This run uses the ASAP7 PDK with modified .lib files. The gates' delay, capacitance and power values were changed, so the results differ from those of the original ASAP7. The other PDK files (.lef, .gds, wire RC) are unchanged.

<file path="config.mk">
export PLATFORM = asap7
export DESIGN_NAME = pwm_brightness_sequencer
export DESIGN_NICKNAME = d
export VERILOG_FILES = /design/src/rtl/pwm_brightness_sequencer.sv
export SDC_FILE = /design/constraint.sdc
export NUM_CORES = 1
export LEC_CHECK = 0
export ABC_CLOCK_PERIOD_IN_PS = 281
export BUFFER_PORTS_ARGS = -buffer_cell BUFx2_ASAP7_75t_R
export CAP_MARGIN = 20
export CORE_UTILIZATION = 61
export CORNER = TC
export DETAILED_ROUTE_END_ITERATION = 16
export PLACE_DENSITY = 0.82
export SYNTH_ARGS = -nofsm -noshare
export SYNTH_HDL_FRONTEND = slang
export SYNTH_SLANG_ARGS = --single-unit
export TC_NLDM_LIB_FILES = /design/modified/asap7sc7p5t_AO_RVT_TT_nldm_211120.lib /design/modified/asap7sc7p5t_INVBUF_RVT_TT_nldm_220122.lib /design/modified/asap7sc7p5t_OA_RVT_TT_nldm_211120.lib /design/modified/asap7sc7p5t_SIMPLE_RVT_TT_nldm_211120.lib /design/modified/asap7sc7p5t_SEQ_RVT_TT_nldm_220123.lib
</file>
<file path="constraint.sdc">
# times in ps, capacitances in fF
create_clock -name clk -period 281 [get_ports clk]
set_input_delay 70.25 -clock clk [delete_from_list [all_inputs] [get_ports clk]]
set_output_delay 70.25 -clock clk [all_outputs]
set_load 0.5 [all_outputs]
</file>
<file path="src/rtl/pwm_brightness_sequencer.sv">
// Duty-word sequencer for the PWM dimmer: static level, manual up/down, or breathe ramp, paced by a step-tick divider.
// Latency: w changes on the clock edge that ends a step_tick cycle; no backpressure (en=0 freezes w and clears the divider).
module pwm_brightness_sequencer #(
    parameter int W          = 4,
    parameter int TICK_DIV   = 500000,
    parameter int HOLD_STEPS = 8
) (
    input  logic         clk,
    input  logic         rst_n,
    input  logic         en,
    input  logic [1:0]   mode,
    input  logic [W-1:0] level_in,
    input  logic         up_pulse,
    input  logic         dn_pulse,
    output logic [W-1:0] w,
    output logic         step_tick,
    output logic [1:0]   phase
);
    localparam int TW = $clog2(TICK_DIV);
    localparam int HW = (HOLD_STEPS > 1) ? $clog2(HOLD_STEPS) : 1;
    localparam logic [W-1:0] WMAX = '1;

    typedef enum logic [1:0] {
        RISE    = 2'b00,
        HOLD_HI = 2'b01,
        FALL    = 2'b10,
        HOLD_LO = 2'b11
    } phase_t;

    phase_t          state, state_nxt;
    logic [TW-1:0]   tick_cnt;
    logic [HW-1:0]   hold_cnt, hold_nxt;
    logic [W-1:0]    w_nxt, w_inc, w_dec;
    logic            up_pend, up_nxt, dn_pend, dn_nxt;
    logic            in_brth, in_brth_nxt;
    logic            is_man, is_brth;

    assign is_man  = (mode == 2'b10);
    assign is_brth = (mode == 2'b01);
    assign w_inc   = (w == WMAX) ? w : w + 1'b1;
    assign w_dec   = (w == '0)   ? w : w - 1'b1;
    assign phase   = state;

    always_ff @(posedge clk or negedge rst_n) begin
        if (!rst_n) begin
            tick_cnt  <= '0;
            step_tick <= 1'b0;
        end else if (!en) begin
            tick_cnt  <= '0;
            step_tick <= 1'b0;
        end else begin
            step_tick <= (tick_cnt == TW'(TICK_DIV - 1));
            tick_cnt  <= (tick_cnt == TW'(TICK_DIV - 1)) ? '0 : tick_cnt + 1'b1;
        end
    end

    always_comb begin
        state_nxt   = state;
        hold_nxt    = hold_cnt;
        w_nxt       = w;
        up_nxt      = up_pend;
        dn_nxt      = dn_pend;
        in_brth_nxt = in_brth;
        if (en) begin
            in_brth_nxt = is_brth;
            if (!is_man) begin
                up_nxt = 1'b0;
                dn_nxt = 1'b0;
            end else begin
                // A pulse landing in the tick cycle itself is consumed by that tick.
                up_nxt = up_pend | up_pulse;
                dn_nxt = dn_pend | dn_pulse;
                if (step_tick) begin
                    if (up_nxt && !dn_nxt)
                        w_nxt = w_inc;
                    else if (dn_nxt && !up_nxt)
                        w_nxt = w_dec;
                    up_nxt = 1'b0;
                    dn_nxt = 1'b0;
                end
            end

            if (is_brth && !in_brth) begin
                state_nxt = (w == WMAX) ? HOLD_HI : RISE;
                hold_nxt  = '0;
            end else if (is_brth && step_tick) begin
                case (state)
                    RISE: begin
                        w_nxt = w_inc;
                        if (w_inc == WMAX) begin
                            state_nxt = HOLD_HI;
                            hold_nxt  = '0;
                        end
                    end
                    HOLD_HI: begin
                        if (hold_cnt == HW'(HOLD_STEPS - 1))
                            state_nxt = FALL;
                        else
                            hold_nxt = hold_cnt + 1'b1;
                    end
                    FALL: begin
                        w_nxt = w_dec;
                        if (w_dec == '0) begin
                            state_nxt = HOLD_LO;
                            hold_nxt  = '0;
                        end
                    end
                    default: begin
                        if (hold_cnt == HW'(HOLD_STEPS - 1))
                            state_nxt = RISE;
                        else
                            hold_nxt = hold_cnt + 1'b1;
                    end
                endcase
            end else if (!is_brth && !is_man && step_tick) begin
                w_nxt = level_in;
            end
        end
    end

    always_ff @(posedge clk or negedge rst_n) begin
        if (!rst_n) begin
            state    <= RISE;
            hold_cnt <= '0;
            w        <= '0;
            up_pend  <= 1'b0;
            dn_pend  <= 1'b0;
            in_brth  <= 1'b0;
        end else begin
            state    <= state_nxt;
            hold_cnt <= hold_nxt;
            w        <= w_nxt;
            up_pend  <= up_nxt;
            dn_pend  <= dn_nxt;
            in_brth  <= in_brth_nxt;
        end
    end
endmodule

</file>
<file path="asap7_excerpts/config.mk">
# Some lines of asap7/config.mk
# A value set with ?= is a default, which the design's own settings replace.
export DONT_USE_CELLS          = *x1p*_ASAP7* *xp*_ASAP7*
export DONT_USE_CELLS          += SDF* ICG*
export MIN_ROUTING_LAYER       ?= M2
export MIN_CLK_ROUTING_LAYER   ?= M4
export MAX_ROUTING_LAYER       ?= M7
</file>
<file path="asap7_excerpts/tech.lef">
# Some lines of asap7/lef/asap7_tech_1x_201209.lef
LAYER M2
  TYPE ROUTING ;
  DIRECTION HORIZONTAL ;
  WIDTH 0.018 ;
  PITCH 0.045 0.036 ;
END M2
LAYER M3
  TYPE ROUTING ;
  DIRECTION VERTICAL ;
  PITCH 0.036 ;
  WIDTH 0.018 ;
END M3
LAYER M4
  TYPE ROUTING ;
  DIRECTION HORIZONTAL ;
  PITCH 0.048 ;
  WIDTH 0.024 ;
END M4
LAYER M5
  TYPE ROUTING ;
  DIRECTION VERTICAL ;
  PITCH 0.048 ;
  WIDTH 0.024 ;
END M5
LAYER M6
  TYPE ROUTING ;
  DIRECTION HORIZONTAL ;
  PITCH 0.064 ;
  WIDTH 0.032 ;
END M6
LAYER M7
  TYPE ROUTING ;
  DIRECTION VERTICAL ;
  PITCH 0.064 ;
  WIDTH 0.032 ;
  TYPE ROUTING ;
  DIRECTION VERTICAL ;
END M7
# Some lines of asap7/lef/asap7sc7p5t_28_R_1x_220121a.lef
SITE asap7sc7p5t
  CLASS CORE ;
  SIZE 0.054 BY 0.270 ;
END asap7sc7p5t
</file>
<file path="asap7_excerpts/setRC.tcl">
# Some lines of asap7/setRC.tcl
# kohm/um and fF/um, for estimates until the routed wires are extracted.
set_layer_rc -layer M2 -resistance 4.62311E-02 -capacitance 1.84542E-01
set_layer_rc -layer M3 -resistance 3.63251E-02 -capacitance 1.53955E-01
set_layer_rc -layer M4 -resistance 2.03083E-02 -capacitance 1.89434E-01
set_layer_rc -layer M5 -resistance 1.93005E-02 -capacitance 1.71593E-01
set_layer_rc -layer M6 -resistance 1.18619E-02 -capacitance 1.76146E-01
set_layer_rc -layer M7 -resistance 1.25311E-02 -capacitance 1.47030E-01
set_wire_rc -signal -resistance 3.23151E-02 -capacitance 1.73323E-01
set_wire_rc -clock -resistance 5.13971E-02 -capacitance 1.44549E-01
</file>
<file path="asap7_excerpts/modified/cells.lib">
/* modified .lib: these are not the original PDK's values */
/* Excerpt of the modified library that the flow read. Cells: for some kinds of gate, the type with
   the most total area after synthesis (run 1). It also covers part of the worst setup path after
   layout (run 1). Delay tables are given for some arcs of that path, cut to the rows and columns
   near its slews and loads. Of an arc's conditions, only those that set its delay on the path are
   kept. Further tables are examples, with their first few index points only. Units and nominal
   conditions, the same in each file, are given once. Everything else is left out. */
/* /design/modified/asap7sc7p5t_AO_RVT_TT_nldm_211120.lib (modified) */
library (asap7sc7p5t_AO_RVT_TT_nldm_211120) {
  delay_model : table_lookup;
  capacitive_load_unit (1,ff);
  leakage_power_unit : "1pW";
  time_unit : "1ps";
  voltage_unit : "1V";
  input_threshold_pct_fall : 50;
  input_threshold_pct_rise : 50;
  nom_voltage : 0.7;
  output_threshold_pct_fall : 50;
  output_threshold_pct_rise : 50;
  slew_lower_threshold_pct_fall : 10;
  slew_lower_threshold_pct_rise : 10;
  slew_upper_threshold_pct_fall : 90;
  slew_upper_threshold_pct_rise : 90;
  lu_table_template (delay_template_7x7_x1) {
    variable_1 : input_net_transition;
    variable_2 : total_output_net_capacitance;
  }
  cell (AO21x1_ASAP7_75t_R) {
    area : 0.08748;
    leakage_power () {
      value : 265.719;
    }
    pin (Y) {
      direction : output;
      function : "(A1 * A2) + (B)";
      timing () {
        related_pin : "A1";
        timing_sense : positive_unate;
        timing_type : combinational;
        cell_rise (delay_template_7x7_x1) {
          index_1 ("5, 10, 20");
          index_2 ("0.72, 1.44");
          values ( \
            "15.8188, 18.9236", \
            "16.8699, 19.9732", \
            "18.8007, 21.9073" \
          );
        }
      }
    }
    pin (A1) {
      direction : input;
      capacitance : 0.43926;
      rise_capacitance : 0.43926;
      fall_capacitance : 0.432508;
    }
    pin (A2) {
      direction : input;
      capacitance : 0.450316;
      rise_capacitance : 0.450316;
      fall_capacitance : 0.449992;
    }
    pin (B) {
      direction : input;
      capacitance : 0.450882;
      rise_capacitance : 0.445963;
      fall_capacitance : 0.450882;
    }
  }
}
/* /design/modified/asap7sc7p5t_INVBUF_RVT_TT_nldm_220122.lib (modified) */
library (asap7sc7p5t_INVBUF_RVT_TT_nldm_211120) {
  lu_table_template (delay_template_7x7_x1) {
    variable_1 : input_net_transition;
    variable_2 : total_output_net_capacitance;
  }
  power_lut_template (power_template_7x7_x1) {
    variable_1 : input_transition_time;
    variable_2 : total_output_net_capacitance;
  }
  cell (BUFx2_ASAP7_75t_R) {
    area : 0.0729;
    leakage_power () {
      value : 251.024;
    }
    pin (Y) {
      direction : output;
      function : "A";
      timing () {
        related_pin : "A";
        timing_sense : positive_unate;
        timing_type : combinational;
        cell_rise (delay_template_7x7_x1) {
          index_1 ("5, 10, 20");
          index_2 ("1.44, 2.88");
          values ( \
            "11.9974, 14.3463", \
            "13.2567, 15.5563", \
            "15.5454, 17.8605" \
          );
        }
      }
      internal_power () {
        related_pin : "A";
        rise_power (power_template_7x7_x1) {
          index_1 ("5, 10");
          index_2 ("1.44, 2.88, 5.76");
          values ( \
            "0.170317, 0.178462, 0.185817", \
            "0.166745, 0.174214, 0.182543" \
          );
        }
      }
    }
    pin (A) {
      direction : input;
      capacitance : 0.400709;
      rise_capacitance : 0.400709;
      fall_capacitance : 0.400672;
    }
  }
  cell (INVx1_ASAP7_75t_R) {
    area : 0.04374;
    leakage_power () {
      value : 63.9485;
    }
    pin (Y) {
      direction : output;
      function : "!A";
      timing () {
        related_pin : "A";
        timing_sense : negative_unate;
        timing_type : combinational;
        cell_rise (delay_template_7x7_x1) {
          index_1 ("5, 10");
          index_2 ("0.72, 1.44, 2.88");
          values ( \
            "4.97315, 7.0857, 11.2144", \
            "6.26354, 8.36345, 12.4653" \
          );
        }
      }
    }
    pin (A) {
      direction : input;
      capacitance : 0.458747;
      rise_capacitance : 0.458747;
      fall_capacitance : 0.458539;
    }
  }
}
/* /design/modified/asap7sc7p5t_OA_RVT_TT_nldm_211120.lib (modified) */
library (asap7sc7p5t_OA_RVT_TT_nldm_211120) {
  lu_table_template (delay_template_7x7_x1) {
    variable_1 : input_net_transition;
    variable_2 : total_output_net_capacitance;
  }
  cell (OA211x2_ASAP7_75t_R) {
    area : 0.11664;
    leakage_power () {
      value : 175.875;
    }
    pin (Y) {
      direction : output;
      function : "(A1 * B * C) + (A2 * B * C)";
      timing () {
        related_pin : "B";
        timing_sense : positive_unate;
        timing_type : combinational;
        when : "(A1 * !A2 * C)";
        cell_rise (delay_template_7x7_x1) {
          index_1 ("5, 10");
          index_2 ("1.44, 2.88");
          values ( \
            "16.6667, 19.2374", \
            "17.459, 20.027" \
          );
        }
      }
    }
    pin (A1) {
      direction : input;
      capacitance : 0.37095;
      rise_capacitance : 0.367173;
      fall_capacitance : 0.37095;
    }
    pin (A2) {
      direction : input;
      capacitance : 0.39285;
      rise_capacitance : 0.392655;
      fall_capacitance : 0.39285;
    }
    pin (B) {
      direction : input;
      capacitance : 0.299297;
      rise_capacitance : 0.299297;
      fall_capacitance : 0.294537;
    }
    pin (C) {
      direction : input;
      capacitance : 0.307385;
      rise_capacitance : 0.307385;
      fall_capacitance : 0.300851;
    }
  }
}
/* /design/modified/asap7sc7p5t_SIMPLE_RVT_TT_nldm_211120.lib (modified) */
library (asap7sc7p5t_SIMPLE_RVT_TT_nldm_211120) {
  lu_table_template (delay_template_7x7_x1) {
    variable_1 : input_net_transition;
    variable_2 : total_output_net_capacitance;
  }
  power_lut_template (power_template_7x7_x1) {
    variable_1 : input_transition_time;
    variable_2 : total_output_net_capacitance;
  }
  cell (AND3x1_ASAP7_75t_R) {
    area : 0.08748;
    leakage_power () {
      value : 176.33;
    }
    pin (Y) {
      direction : output;
      function : "(A * B * C)";
      timing () {
        related_pin : "A";
        timing_sense : positive_unate;
        timing_type : combinational;
        cell_rise (delay_template_7x7_x1) {
          index_1 ("5, 10");
          index_2 ("0.72, 1.44, 2.88");
          values ( \
            "14.2371, 16.6956, 20.9002", \
            "15.0794, 17.5687, 21.725" \
          );
        }
      }
      internal_power () {
        related_pin : "C";
        rise_power (power_template_7x7_x1) {
          index_1 ("5, 10, 20");
          index_2 ("0.72, 1.44, 2.88");
          values ( \
            "0.0855733, 0.0893062, 0.0933183", \
            "0.0827593, 0.0863211, 0.0903573", \
            "0.0786108, 0.0818424, 0.0838473" \
          );
        }
      }
    }
    pin (A) {
      direction : input;
      capacitance : 0.418726;
      rise_capacitance : 0.418262;
      fall_capacitance : 0.418726;
    }
    pin (B) {
      direction : input;
      capacitance : 0.392641;
      rise_capacitance : 0.392641;
      fall_capacitance : 0.384182;
    }
    pin (C) {
      direction : input;
      capacitance : 0.392126;
      rise_capacitance : 0.392126;
      fall_capacitance : 0.382887;
    }
  }
  cell (MAJx2_ASAP7_75t_R) {
    area : 0.13122;
    leakage_power () {
      value : 414.913;
    }
    pin (Y) {
      direction : output;
      function : "(A * B) + (A * C) + (B * C)";
      timing () {
        related_pin : "A";
        timing_sense : positive_unate;
        timing_type : combinational;
        cell_rise (delay_template_7x7_x1) {
          index_1 ("5, 10");
          index_2 ("1.44, 2.88, 5.76");
          values ( \
            "16.1368, 19.0002, 23.8621", \
            "17.2353, 20.093, 24.9546" \
          );
        }
      }
    }
    pin (A) {
      direction : input;
      capacitance : 0.585666;
      rise_capacitance : 0.585309;
      fall_capacitance : 0.585666;
    }
    pin (B) {
      direction : input;
      capacitance : 1.10516;
      rise_capacitance : 1.09639;
      fall_capacitance : 1.10516;
    }
    pin (C) {
      direction : input;
      capacitance : 0.93983;
      rise_capacitance : 0.93983;
      fall_capacitance : 0.939014;
    }
  }
  cell (NAND2x1_ASAP7_75t_R) {
    area : 0.08748;
    leakage_power () {
      value : 166.049;
    }
    pin (Y) {
      direction : output;
      function : "(!A) + (!B)";
      timing () {
        related_pin : "B";
        timing_sense : negative_unate;
        timing_type : combinational;
        cell_rise (delay_template_7x7_x1) {
          index_1 ("10, 20");
          index_2 ("0.72, 1.44, 2.88");
          values ( \
            "4.97938, 6.45261, 9.33073", \
            "6.52112, 8.22215, 11.0992" \
          );
        }
      }
    }
    pin (A) {
      direction : input;
      capacitance : 0.762441;
      rise_capacitance : 0.762441;
      fall_capacitance : 0.734558;
    }
    pin (B) {
      direction : input;
      capacitance : 0.762555;
      rise_capacitance : 0.761409;
      fall_capacitance : 0.762555;
    }
  }
  cell (NOR2x1_ASAP7_75t_R) {
    area : 0.08748;
    leakage_power () {
      value : 93.5516;
    }
    pin (Y) {
      direction : output;
      function : "(!A * !B)";
      timing () {
        related_pin : "A";
        timing_sense : negative_unate;
        timing_type : combinational;
        cell_rise (delay_template_7x7_x1) {
          index_1 ("5, 10, 20");
          index_2 ("0.72, 1.44, 2.88");
          values ( \
            "8.35653, 10.8827, 15.8593", \
            "9.71036, 12.2565, 17.2589", \
            "11.8598, 14.693, 19.7223" \
          );
        }
      }
    }
    pin (A) {
      direction : input;
      capacitance : 0.670911;
      rise_capacitance : 0.645708;
      fall_capacitance : 0.670911;
    }
    pin (B) {
      direction : input;
      capacitance : 0.681511;
      rise_capacitance : 0.681511;
      fall_capacitance : 0.679856;
    }
  }
  cell (OR3x1_ASAP7_75t_R) {
    area : 0.08748;
    leakage_power () {
      value : 126.447;
    }
    pin (Y) {
      direction : output;
      function : "(A) + (B) + (C)";
      timing () {
        related_pin : "C";
        timing_sense : positive_unate;
        timing_type : combinational;
        cell_fall (delay_template_7x7_x1) {
          index_1 ("40, 80, 160");
          index_2 ("0.72, 1.44");
          values ( \
            "28.9258, 31.9364", \
            "33.3087, 36.4472", \
            "39.7961, 43.1515" \
          );
        }
      }
    }
    pin (A) {
      direction : input;
      capacitance : 0.567849;
      rise_capacitance : 0.567849;
      fall_capacitance : 0.565836;
    }
    pin (B) {
      direction : input;
      capacitance : 0.53094;
      rise_capacitance : 0.520073;
      fall_capacitance : 0.53094;
    }
    pin (C) {
      direction : input;
      capacitance : 0.531214;
      rise_capacitance : 0.519334;
      fall_capacitance : 0.531214;
    }
  }
  cell (OR4x1_ASAP7_75t_R) {
    area : 0.10206;
    pin (Y) {
      direction : output;
      function : "(A) + (B) + (C) + (D)";
      timing () {
        related_pin : "C";
        timing_sense : positive_unate;
        timing_type : combinational;
        cell_fall (delay_template_7x7_x1) {
          index_1 ("10, 20");
          index_2 ("0.72, 1.44, 2.88, 5.76");
          values ( \
            "30.7283, 34.107, 39.5907, 48.7495", \
            "32.4063, 35.7976, 41.2664, 50.4339" \
          );
        }
      }
    }
    pin (A) {
      direction : input;
      capacitance : 0.572328;
      rise_capacitance : 0.572328;
      fall_capacitance : 0.568798;
    }
    pin (B) {
      direction : input;
      capacitance : 0.529781;
      rise_capacitance : 0.519431;
      fall_capacitance : 0.529781;
    }
    pin (C) {
      direction : input;
      capacitance : 0.525866;
      rise_capacitance : 0.515548;
      fall_capacitance : 0.525866;
    }
    pin (D) {
      direction : input;
      capacitance : 0.544543;
      rise_capacitance : 0.5326;
      fall_capacitance : 0.544543;
    }
  }
  cell (OR5x1_ASAP7_75t_R) {
    area : 0.11664;
    pin (Y) {
      direction : output;
      function : "(A) + (B) + (C) + (D) + (E)";
      timing () {
        related_pin : "E";
        timing_sense : positive_unate;
        timing_type : combinational;
        cell_fall (delay_template_7x7_x1) {
          index_1 ("10, 20, 40");
          index_2 ("0.72, 1.44, 2.88, 5.76");
          values ( \
            "38.62, 42.3723, 48.4196, 58.2644", \
            "40.1843, 43.9409, 49.9833, 59.8265", \
            "42.8657, 46.6337, 52.6675, 62.5095" \
          );
        }
      }
    }
    pin (A) {
      direction : input;
      capacitance : 0.495995;
      rise_capacitance : 0.495995;
      fall_capacitance : 0.494685;
    }
    pin (B) {
      direction : input;
      capacitance : 0.45088;
      rise_capacitance : 0.43983;
      fall_capacitance : 0.45088;
    }
    pin (C) {
      direction : input;
      capacitance : 0.449286;
      rise_capacitance : 0.437918;
      fall_capacitance : 0.449286;
    }
    pin (D) {
      direction : input;
      capacitance : 0.449891;
      rise_capacitance : 0.438759;
      fall_capacitance : 0.449891;
    }
    pin (E) {
      direction : input;
      capacitance : 0.485706;
      rise_capacitance : 0.473769;
      fall_capacitance : 0.485706;
    }
  }
  cell (TIEHIx1_ASAP7_75t_R) {
    area : 0.04374;
    leakage_power () {
      value : 1.68352;
    }
    pin (H) {
      direction : output;
      function : "1";
    }
  }
  cell (XOR2x2_ASAP7_75t_R) {
    area : 0.16038;
    leakage_power () {
      value : 550.378;
    }
    pin (Y) {
      direction : output;
      function : "(A * !B) + (!A * B)";
      timing () {
        related_pin : "A";
        timing_sense : positive_unate;
        timing_type : combinational;
        when : "!B";
        cell_rise (delay_template_7x7_x1) {
          index_1 ("5, 10, 20");
          index_2 ("1.44, 2.88, 5.76");
          values ( \
            "19.4857, 22.7904, 28.4541", \
            "20.5062, 23.8086, 29.4722", \
            "22.3982, 25.6853, 31.3291" \
          );
        }
      }
    }
    pin (A) {
      direction : input;
      capacitance : 0.635378;
      rise_capacitance : 0.579011;
      fall_capacitance : 0.635378;
    }
    pin (B) {
      direction : input;
      capacitance : 0.670701;
      rise_capacitance : 0.670701;
      fall_capacitance : 0.665393;
    }
  }
}
/* /design/modified/asap7sc7p5t_SEQ_RVT_TT_nldm_220123.lib (modified) */
library (asap7sc7p5t_SEQ_RVT_TT_nldm_220123) {
  lu_table_template (delay_template_7x7) {
    variable_1 : input_net_transition;
    variable_2 : total_output_net_capacitance;
  }
  power_lut_template (passive_power_template_7x1) {
    variable_1 : input_transition_time;
  }
  cell (DFFASRHQNx1_ASAP7_75t_R) {
    area : 0.37908;
    leakage_power () {
      value : 363.579;
    }
    pin (QN) {
      direction : output;
      function : "IQN";
      timing () {
        related_pin : "CLK";
        timing_sense : non_unate;
        timing_type : rising_edge;
        cell_fall (delay_template_7x7) {
          index_1 ("10, 20, 40");
          index_2 ("2.88, 5.76");
          values ( \
            "49.6407, 59.3096", \
            "52.0605, 61.7311", \
            "56.1412, 65.8148" \
          );
        }
      }
    }
    pin (CLK) {
      direction : input;
      capacitance : 0.361061;
      rise_capacitance : 0.361061;
      fall_capacitance : 0.359655;
      internal_power () {
        when : "(!D * !RESETN * !SETN * !QN)";
        rise_power (passive_power_template_7x1) {
          index_1 ("5, 10, 20");
          values ( \
            "0.395181, 0.39088, 0.383657" \
          );
        }
      }
    }
    pin (D) {
      direction : input;
      capacitance : 0.43811;
      rise_capacitance : 0.43811;
      fall_capacitance : 0.435829;
    }
    pin (RESETN) {
      direction : input;
      capacitance : 0.577036;
      rise_capacitance : 0.577036;
      fall_capacitance : 0.575113;
    }
    pin (SETN) {
      direction : input;
      capacitance : 0.841971;
      rise_capacitance : 0.840247;
      fall_capacitance : 0.841971;
    }
    ff (IQN,IQNN) {
      clear : "!SETN";
      clocked_on : "CLK";
      next_state : "!D";
      preset : "!RESETN";
    }
  }
}
</file>
The following results are with the modified .lib, not the original.
# ---- Use of the excerpt's cells after synthesis (run 1)
# cell_type n total_area_um2
set synth_cells_by_type {}
lappend synth_cells_by_type {DFFASRHQNx1 32 12.131}
lappend synth_cells_by_type {AND3x1 21 1.837}
lappend synth_cells_by_type {BUFx2 25 1.822}
lappend synth_cells_by_type {AO21x1 18 1.575}
lappend synth_cells_by_type {NAND2x1 17 1.487}
lappend synth_cells_by_type {OR3x1 14 1.225}
lappend synth_cells_by_type {OA211x2 10 1.166}
lappend synth_cells_by_type {INVx1 22 0.962}
lappend synth_cells_by_type {XOR2x2 5 0.802}
lappend synth_cells_by_type {NOR2x1 8 0.700}
lappend synth_cells_by_type {OR4x1 5 0.510}
lappend synth_cells_by_type {OR5x1 2 0.233}
lappend synth_cells_by_type {MAJx2 1 0.131}
lappend synth_cells_by_type {TIEHIx1 1 0.044}
lappend synth_cells_by_type {{other types (20)} 74 8.865}
lappend synth_cells_by_type {{all cells} 255 33.490}

# ---- Slew, load and delay along the final worst setup path (run 1)
# Loads are pin plus wire capacitance. Wire resistance can move a delay away from a plain table lookup.
dict set report layout_path_start {
  kind {flip-flop to flip-flop}
  launch_clock_arrival_ps 31.8
}
# cell_type pins edges input_wire_delay_ps in_slew_ps load_cap_fF cell_delay_ps out_arrival_ps
set layout_arcs {}
lappend layout_arcs {DFFASRHQNx1 {CLK -> QN} {rise -> fall} 0.0 18.8 3.27 53.0 84.9}
lappend layout_arcs {OR5x1 {E -> Y} {fall -> fall} 0.2 29.8 1.34 44.7 129.7}
lappend layout_arcs {OR4x1 {C -> Y} {fall -> fall} 0.1 17.4 2.73 40.2 170.0}
lappend layout_arcs {OR5x1 {E -> Y} {fall -> fall} 0.2 23.7 5.05 57.5 227.7}
lappend layout_arcs {OR3x1 {C -> Y} {fall -> fall} 1.0 40.4 1.34 31.5 260.2}
lappend layout_arcs {NAND2x1 {B -> Y} {fall -> rise} 0.1 13.8 0.41 4.9 265.2}
lappend layout_arcs {OA211x2 {B -> Y} {rise -> rise} 0.0 6.7 0.51 15.3 280.5}
dict set report layout_path_end {
  t_arrival_ps 280.5
  required_time_ps 300.2
  path_slack_ps 19.6
}

The following results are with the modified .lib, not the original.
==> impl_metrics.ini, run 1 <==
[sta]
period_share_pct = 93.0
fin_setup_tns_ps = 0
drv_slew = 0
fin_crit_ps = 261
fin_skew_ps = 2.90
tightest_slew_ps = 84.2
rsz0062_at_grt = false
layout_setup_ws_ps = 19.6
finalSetupViolations = 0
max_freq_mhz = 3830
relSlewSlack_pct = 73.7
finalHoldViolations = 0

[synthesis]
synth_area_sq_um = 33.5
synth-compound-area-share_pct = 24.3
synth_area_per_cell_sq_um = 0.131
yosys.area.top_type = DFFASRHQNx1
ys_seq_elements = 32
synth.area.top_cells = DFFASRHQNx1 (36%), AND3x1 (5.5%), BUFx2 (5.4%)
synth_comb_area_leader = simple AND/OR/NAND/NOR gates
yosysWarnings = 1
synthAdderAreaFrac_pct = 0.392
synthCells = 255
yosysUniqueCellTypes = 34
ys_seq_area_share_pct = 36.2
synthSimpleGateAreaFrac_pct = 27.5
async_flop_share_pct = 100
synth_top_flop_cell = DFFASRHQNx1
yosys.area_share.xor_xnor_pct = 2.87
netlist.area_leader.share_pct = 36.2

[floorplanning]
core_area_sq_um = 53.5
die_area_sq_um = 88.5
std_cell_rows = 27
die_width_um = 9.41
start_util_pct = 62.6
chipHeight_um = 9.41
num_io_pins = 18

[worst_setup_path]
r2r_start = tick_cnt[0]
required_ps = 300
critPathMaxStageDelay_ps = 57
arrival_ps = 281
slowest_stage = OR5x1
endpoint_kind = flop
path_cells = OR5x1 -> OR4x1 -> OR5x1 -> OR3x1 -> NAND2x1 -> OA211x2
crit_top_cell = OR5x1
cp_max_fo = 7
critPathBufInv = 0
reg2reg_depth = 6
reg2reg_to = tick_cnt[17]
start_kind = flop
r2r_slack_ps = 20
path_class = reg -> reg
crit_family = simple AND/OR/NAND/NOR gates

[hold_path]
min-delay-start = tick_cnt[4]
min_path_type = reg -> reg
holdPathEnd = tick_cnt[4]
hold_depth = 2

[global_routing]
grt_pass1_wl_um = 998
grt_use_total_pct = 8.71
grt_max_degree = 33
grt_pass1_vias = 2245
overflow = 0

[clock_network]
post-cts-setup-buffers = 0
clock_latency_ps = 32
numCtsBuffers = 5
clock_sinks = 32
postCtsHoldBufs = 0
htree_num_levels = 2
clockBufferDepth = 2
clockRootBuffer = BUFx2
path_clk_slew_ps = 19
cts_resized = 0
cts_tree = built

[routing]
vias_per_cell = 7.15
drt_wl_total_um = 609
drt_first_pass_iters = 4
m3_wirelength_um = 324
ant_nets = 0
wire_per_inst_um = 1.78
wl_m2_um = 211
drt_iter0_drc = 37
drcViolationCount = 0
route.m4.wl_um = 56
dr_total_vias = 2451
routed.top_layer = M5

[finish]
filler_cell_count = 294
nNetsFinal = 299
drive_above_1_share_pct = 29.1
seq_area_sq_um = 12.1
antenna_cells = 0
multi_input_area_sq_um = 18.4
area_growth_pct = 10.8

[outcome]
status = complete, no violations

[pwr]
total_power_uw = 404
powerDensity_mw_per_mm2 = 10900
leakage_uw = 0.0424
peakVddDrop_v = 0.00312

[placed_design]
dpl.hpwl_um = 452
post-place-ws_ps = 26.2
gp_routability_congestion = 0.586
port_buffers = 17

[run]
maxCapViolCount = 0
==> power breakdown <==
part / internal (uW) / leakage [uW] / total [uW] / switching (uW)
combinational: 69.5 / 0.0339 / 127 / 57.4
sequential: 161 / 0.00620 / 176 / 15.8
clock: 62.5 / 0.00232 / 101 / 38.3
total: 293 / 0.0424 / 404 / 111
==> metal layers <==
layer / global-route usage (%) / vias up
M1: - / 925
M2: 18.5 / 1363
M3: 18.9 / 145
M4: 2.00 / 18
M5: 2.68 / 0
M6: 0 / 0
M7: 0 / -
==> tightest hold or removal path: cells and delay by family, from the launching register on <==
family,cells,cell delay [ps]
flip-flops,1,41
AND/OR/NAND/NOR,2,14
==> cell type report <==
type | count | area share, %
inverter | 22 | 2.59
tap | 54 | 4.25
sequential | 32 | 32.7
clock buffer | 8 | 2.67
timing repair buffer | 21 | 4.28
multi-input combinational | 174 | 49.7
tie | 32 | 3.77
==> cell families after synthesis <==
logic type	after synthesis
AO/OA/AOI/OAI	67
XOR/XNOR	6
adder cells (fa/ha/maj)	1
buffers and inverters	48
AND/OR/NAND/NOR	100
flip-flops	32
other	1
==> per-stage QoR <==
step / util [%] / hold slack (ps) / cell area, sq um / instances
after CTS: 69.3 / 43.8 / 37.1 / 343
after floorplan: - / 43.0 / 34.8 / 286
after global placement: 67.4 / 43.5 / 36.1 / 335
after detailed placement: 67.4 / 44.3 / 36.1 / 335
after global routing: 69.3 / 45.9 / 37.1 / 343
final: 69.3 / 43.9 / 37.1 / 343
==> worst max-delay path by stage <==
| stage | from | to | slack [ps] | cells after the start |
|---|---|---|---|---|
| after floorplan | tick_cnt[0] | tick_cnt[17] | 17 | 7 |
| after global placement | tick_cnt[0] | tick_cnt[17] | 30 | 6 |
| after detailed placement | tick_cnt[0] | tick_cnt[17] | 26 | 6 |
| after CTS | tick_cnt[0] | tick_cnt[17] | 23 | 6 |
| after global routing | tick_cnt[0] | tick_cnt[17] | 16 | 6 |
| final | tick_cnt[0] | tick_cnt[17] | 20 | 6 |
==> cell usage in the layout (no fill, tap or decap), types with 4 or more instances in the layout <==
cell type	n
AND2x2	17
AND3x1	21
AND4x1	6
AO21x1	18
AO221x1	4
AO32x1	4
BUFx2	23
BUFx3	4
DFFASRHQNx1	32
INVx1	22
NAND2x1	17
NOR2x1	8
OA211x2	10
OA21x2	8
OAI21x1	10
OR2x2	6
OR3x1	14
OR4x1	5
TIEHIx1	32
XOR2x2	5
==> cell usage after synthesis, types with 6 or more instances <==
master	n
AND2x2	17
AND3x1	21
AND4x1	6
AO21x1	18
BUFx2	25
DFFASRHQNx1	32
INVx1	22
NAND2x1	17
NOR2x1	8
OA211x2	10
OA21x2	8
OAI21x1	10
OR2x2	6
OR3x1	14
==> registers in the layout (all words and copies together) (netlist names) <==
| name | flops |
|---|---|
| in_brth | 1 |
| hold_cnt | 3 |
| up_pend | 1 |
| step_tick | 1 |
| phase | 2 |
| dn_pend | 1 |
| tick_cnt | 19 |
| w | 4 |
No activity file was read; power rests on OpenSTA's default activity.
==> run 2, diff against run 1 <==
--- a/config.mk
+++ b/config.mk
@@ -10,6 +10,5 @@
 export CAP_MARGIN = 20
-export CORE_UTILIZATION = 61
+export CORE_UTILIZATION = 45
 export CORNER = TC
 export DETAILED_ROUTE_END_ITERATION = 16
-export PLACE_DENSITY = 0.82
 export SYNTH_ARGS = -nofsm -noshare
--- a/constraint.sdc
+++ b/constraint.sdc
@@ -4,2 +4,2 @@
 set_output_delay 70.25 -clock clk [all_outputs]
-set_load 0.5 [all_outputs]
+set_load 2 [all_outputs]
The following results are with the modified .lib, not the original.
==> run 2 against run 1 <==
Worst hold slack lost 0.21 ps; sequential share of layout area is essentially flat; clock power shrank 9%; sequential cell count is the same; routed wire length grew 2.3%; critical endpoint unchanged; largest cell class unchanged.
==> impl_metrics.ini, run 2 (same netlist as run 1, synthesis figures left out) <==
[floorplanning]
die_area_sq_um = 113
std_cell_rows = 31
start_util_pct = 46.6
num_io_pins = 18
chipHeight_um = 10.6
core_area_sq_um = 71.9
die_width_um = 10.6

[placed_design]
placed_area_sq_um = 36.2
gp_routability_congestion = 0.583
dp_cells = 342
post-place-ws_ps = 27.8
port_buffers = 17
dpl.hpwl_um = 461

[worst_setup_path]
crit_top_cell = OR5x1
endpoint_kind = flop
cp_max_fo = 7
critPathMaxStageDelay_ps = 55
arrival_ps = 275
slowest_stage = OR5x1
path_class = reg -> reg
required_ps = 300
path_cells = OR5x1 -> OR4x1 -> OR5x1 -> OR3x1 -> NAND2x1 -> OA211x2
critPathBufInv = 0
start_kind = flop
crit_family = simple AND/OR/NAND/NOR gates

[routing]
drcViolationCount = 0
route.m4.wl_um = 46
wire_per_inst_um = 1.78
drt_first_pass_iters = 4
wl_m2_um = 243
ant_nets = 0
dr_total_vias = 2381
vias_per_cell = 6.80
drt_iter0_drc = 59
m3_wirelength_um = 314
drt_wl_total_um = 623

[sta]
max_freq_mhz = 3920
period_share_pct = 90.9
tightest_slew_ps = 85.0
relSlewSlack_pct = 73.4
drv_slew = 0
finalHoldViolations = 0
fin_skew_ps = 2.65
rsz0062_at_grt = false
fin_crit_ps = 255
finalSetupViolations = 0
fin_setup_tns_ps = 0
layout_setup_ws_ps = 25.6

[finish]
largestRegisters = tick_cnt (19), w (4), hold_cnt (3)
nNetsFinal = 298
drive_above_1_share_pct = 28.8
stdcell_count = 350
fin_area_sq_um = 37.1
antenna_cells = 0
area_growth_pct = 10.9
largest_register = tick_cnt
final_cell_mix = DFFASRHQNx1 (32), TIEHIx1 (32), INVx1 (22), BUFx2 (22), AND3x1 (21)
largest_register_ffs = 19

[clock_network]
postCtsHoldBufs = 0
clock_sinks = 32
post-cts-setup-buffers = 0
htree_num_levels = 2
numCtsBuffers = 5
cts_resized = 0
path_clk_slew_ps = 18
clock_latency_ps = 32
clockBufferDepth = 2
cts_tree = built
clockRootBuffer = BUFx2

[global_routing]
grt_pass1_vias = 2148
overflow = 0
grt_use_total_pct = 6.99
grt_pass1_wl_mm = 1.02
grt_max_degree = 33

[outcome]
status = complete, no violations

[hold_path]
min_path_type = reg -> reg

[run]
maxCapViolCount = 0

[pwr]
peakVddDrop_v = 0.00236
powerDensity_mw_per_mm2 = 10700
leakage_uw = 0.0419
==> run 2: changes by cell type in the layout (fill, tap and decap cells not counted), sizes merged <==
cell,change
BUF,-1
==> run 2: worst reg2reg max path, stage by stage (launching register included) <==
cell	delay, ps
DFFASRHQNx1	52
OR5x1	45
OR4x1	40
OR5x1	56
OR3x1	31
NAND2x1	5
OA211x2	15
==> run 2: metal layers <==
| layer | vias to the layer above | part of all wire (%) | global-route usage (%) |
|---|---|---|---|
| M5 | 0 | 2.9 | 1.89 |
| M2 | 1309 | 39 | 15.9 |
| M6 | 0 | 0 | 0 |
| M1 | 923 | - | - |
| M3 | 131 | 50 | 14.4 |
| M4 | 18 | 7.4 | 1.67 |
| M7 | - | 0 | 0 |
==> run 2: worst paths after layout <==
kind | endpoint | slack (ps) | start | cells after the start
max in group asynchronous | tick_cnt[10] | 209 | rst_n | 1
hold / removal | tick_cnt[4] | 44 | tick_cnt[4] | 2
setup reg to reg | tick_cnt[17] | 26 | tick_cnt[0] | 6
setup / recovery | tick_cnt[17] | 26 | tick_cnt[0] | 6
min in group asynchronous | tick_cnt[2] | 51 | rst_n | 1
hold reg to reg | tick_cnt[4] | 44 | tick_cnt[4] | 2
==> run 2: metrics by stage <==
step | util (%) | total power [uW] | hold WS, ps
after floorplan | - | 290 | 43.0
after global placement | 50.4 | 309 | 43.5
after detailed placement | 50.4 | 308 | 43.9
after CTS | 51.7 | 398 | 43.8
after global routing | 51.7 | 410 | 45.0
final | 51.7 | 397 | 43.7
==> run 2: where the power goes <==
group          internal, uW  switching (uW)  total, uW
Clock                  53.5            38.1       91.6
Sequential              161            17.6        178
Combinational          68.2            58.8        127
Total                   282             115        397
==> run 2: cell type report <==
class                           instances  area, sq um
Timing Repair Buffer                   20         1.50
Tap cell                               62         1.81
Clock buffer                            8        0.889
Fill cell                             397         34.7
Multi-Input combinational cell        174         18.4
Sequential cell                        32         12.1
Inverter                               22        0.962
Tie cell                               32         1.40
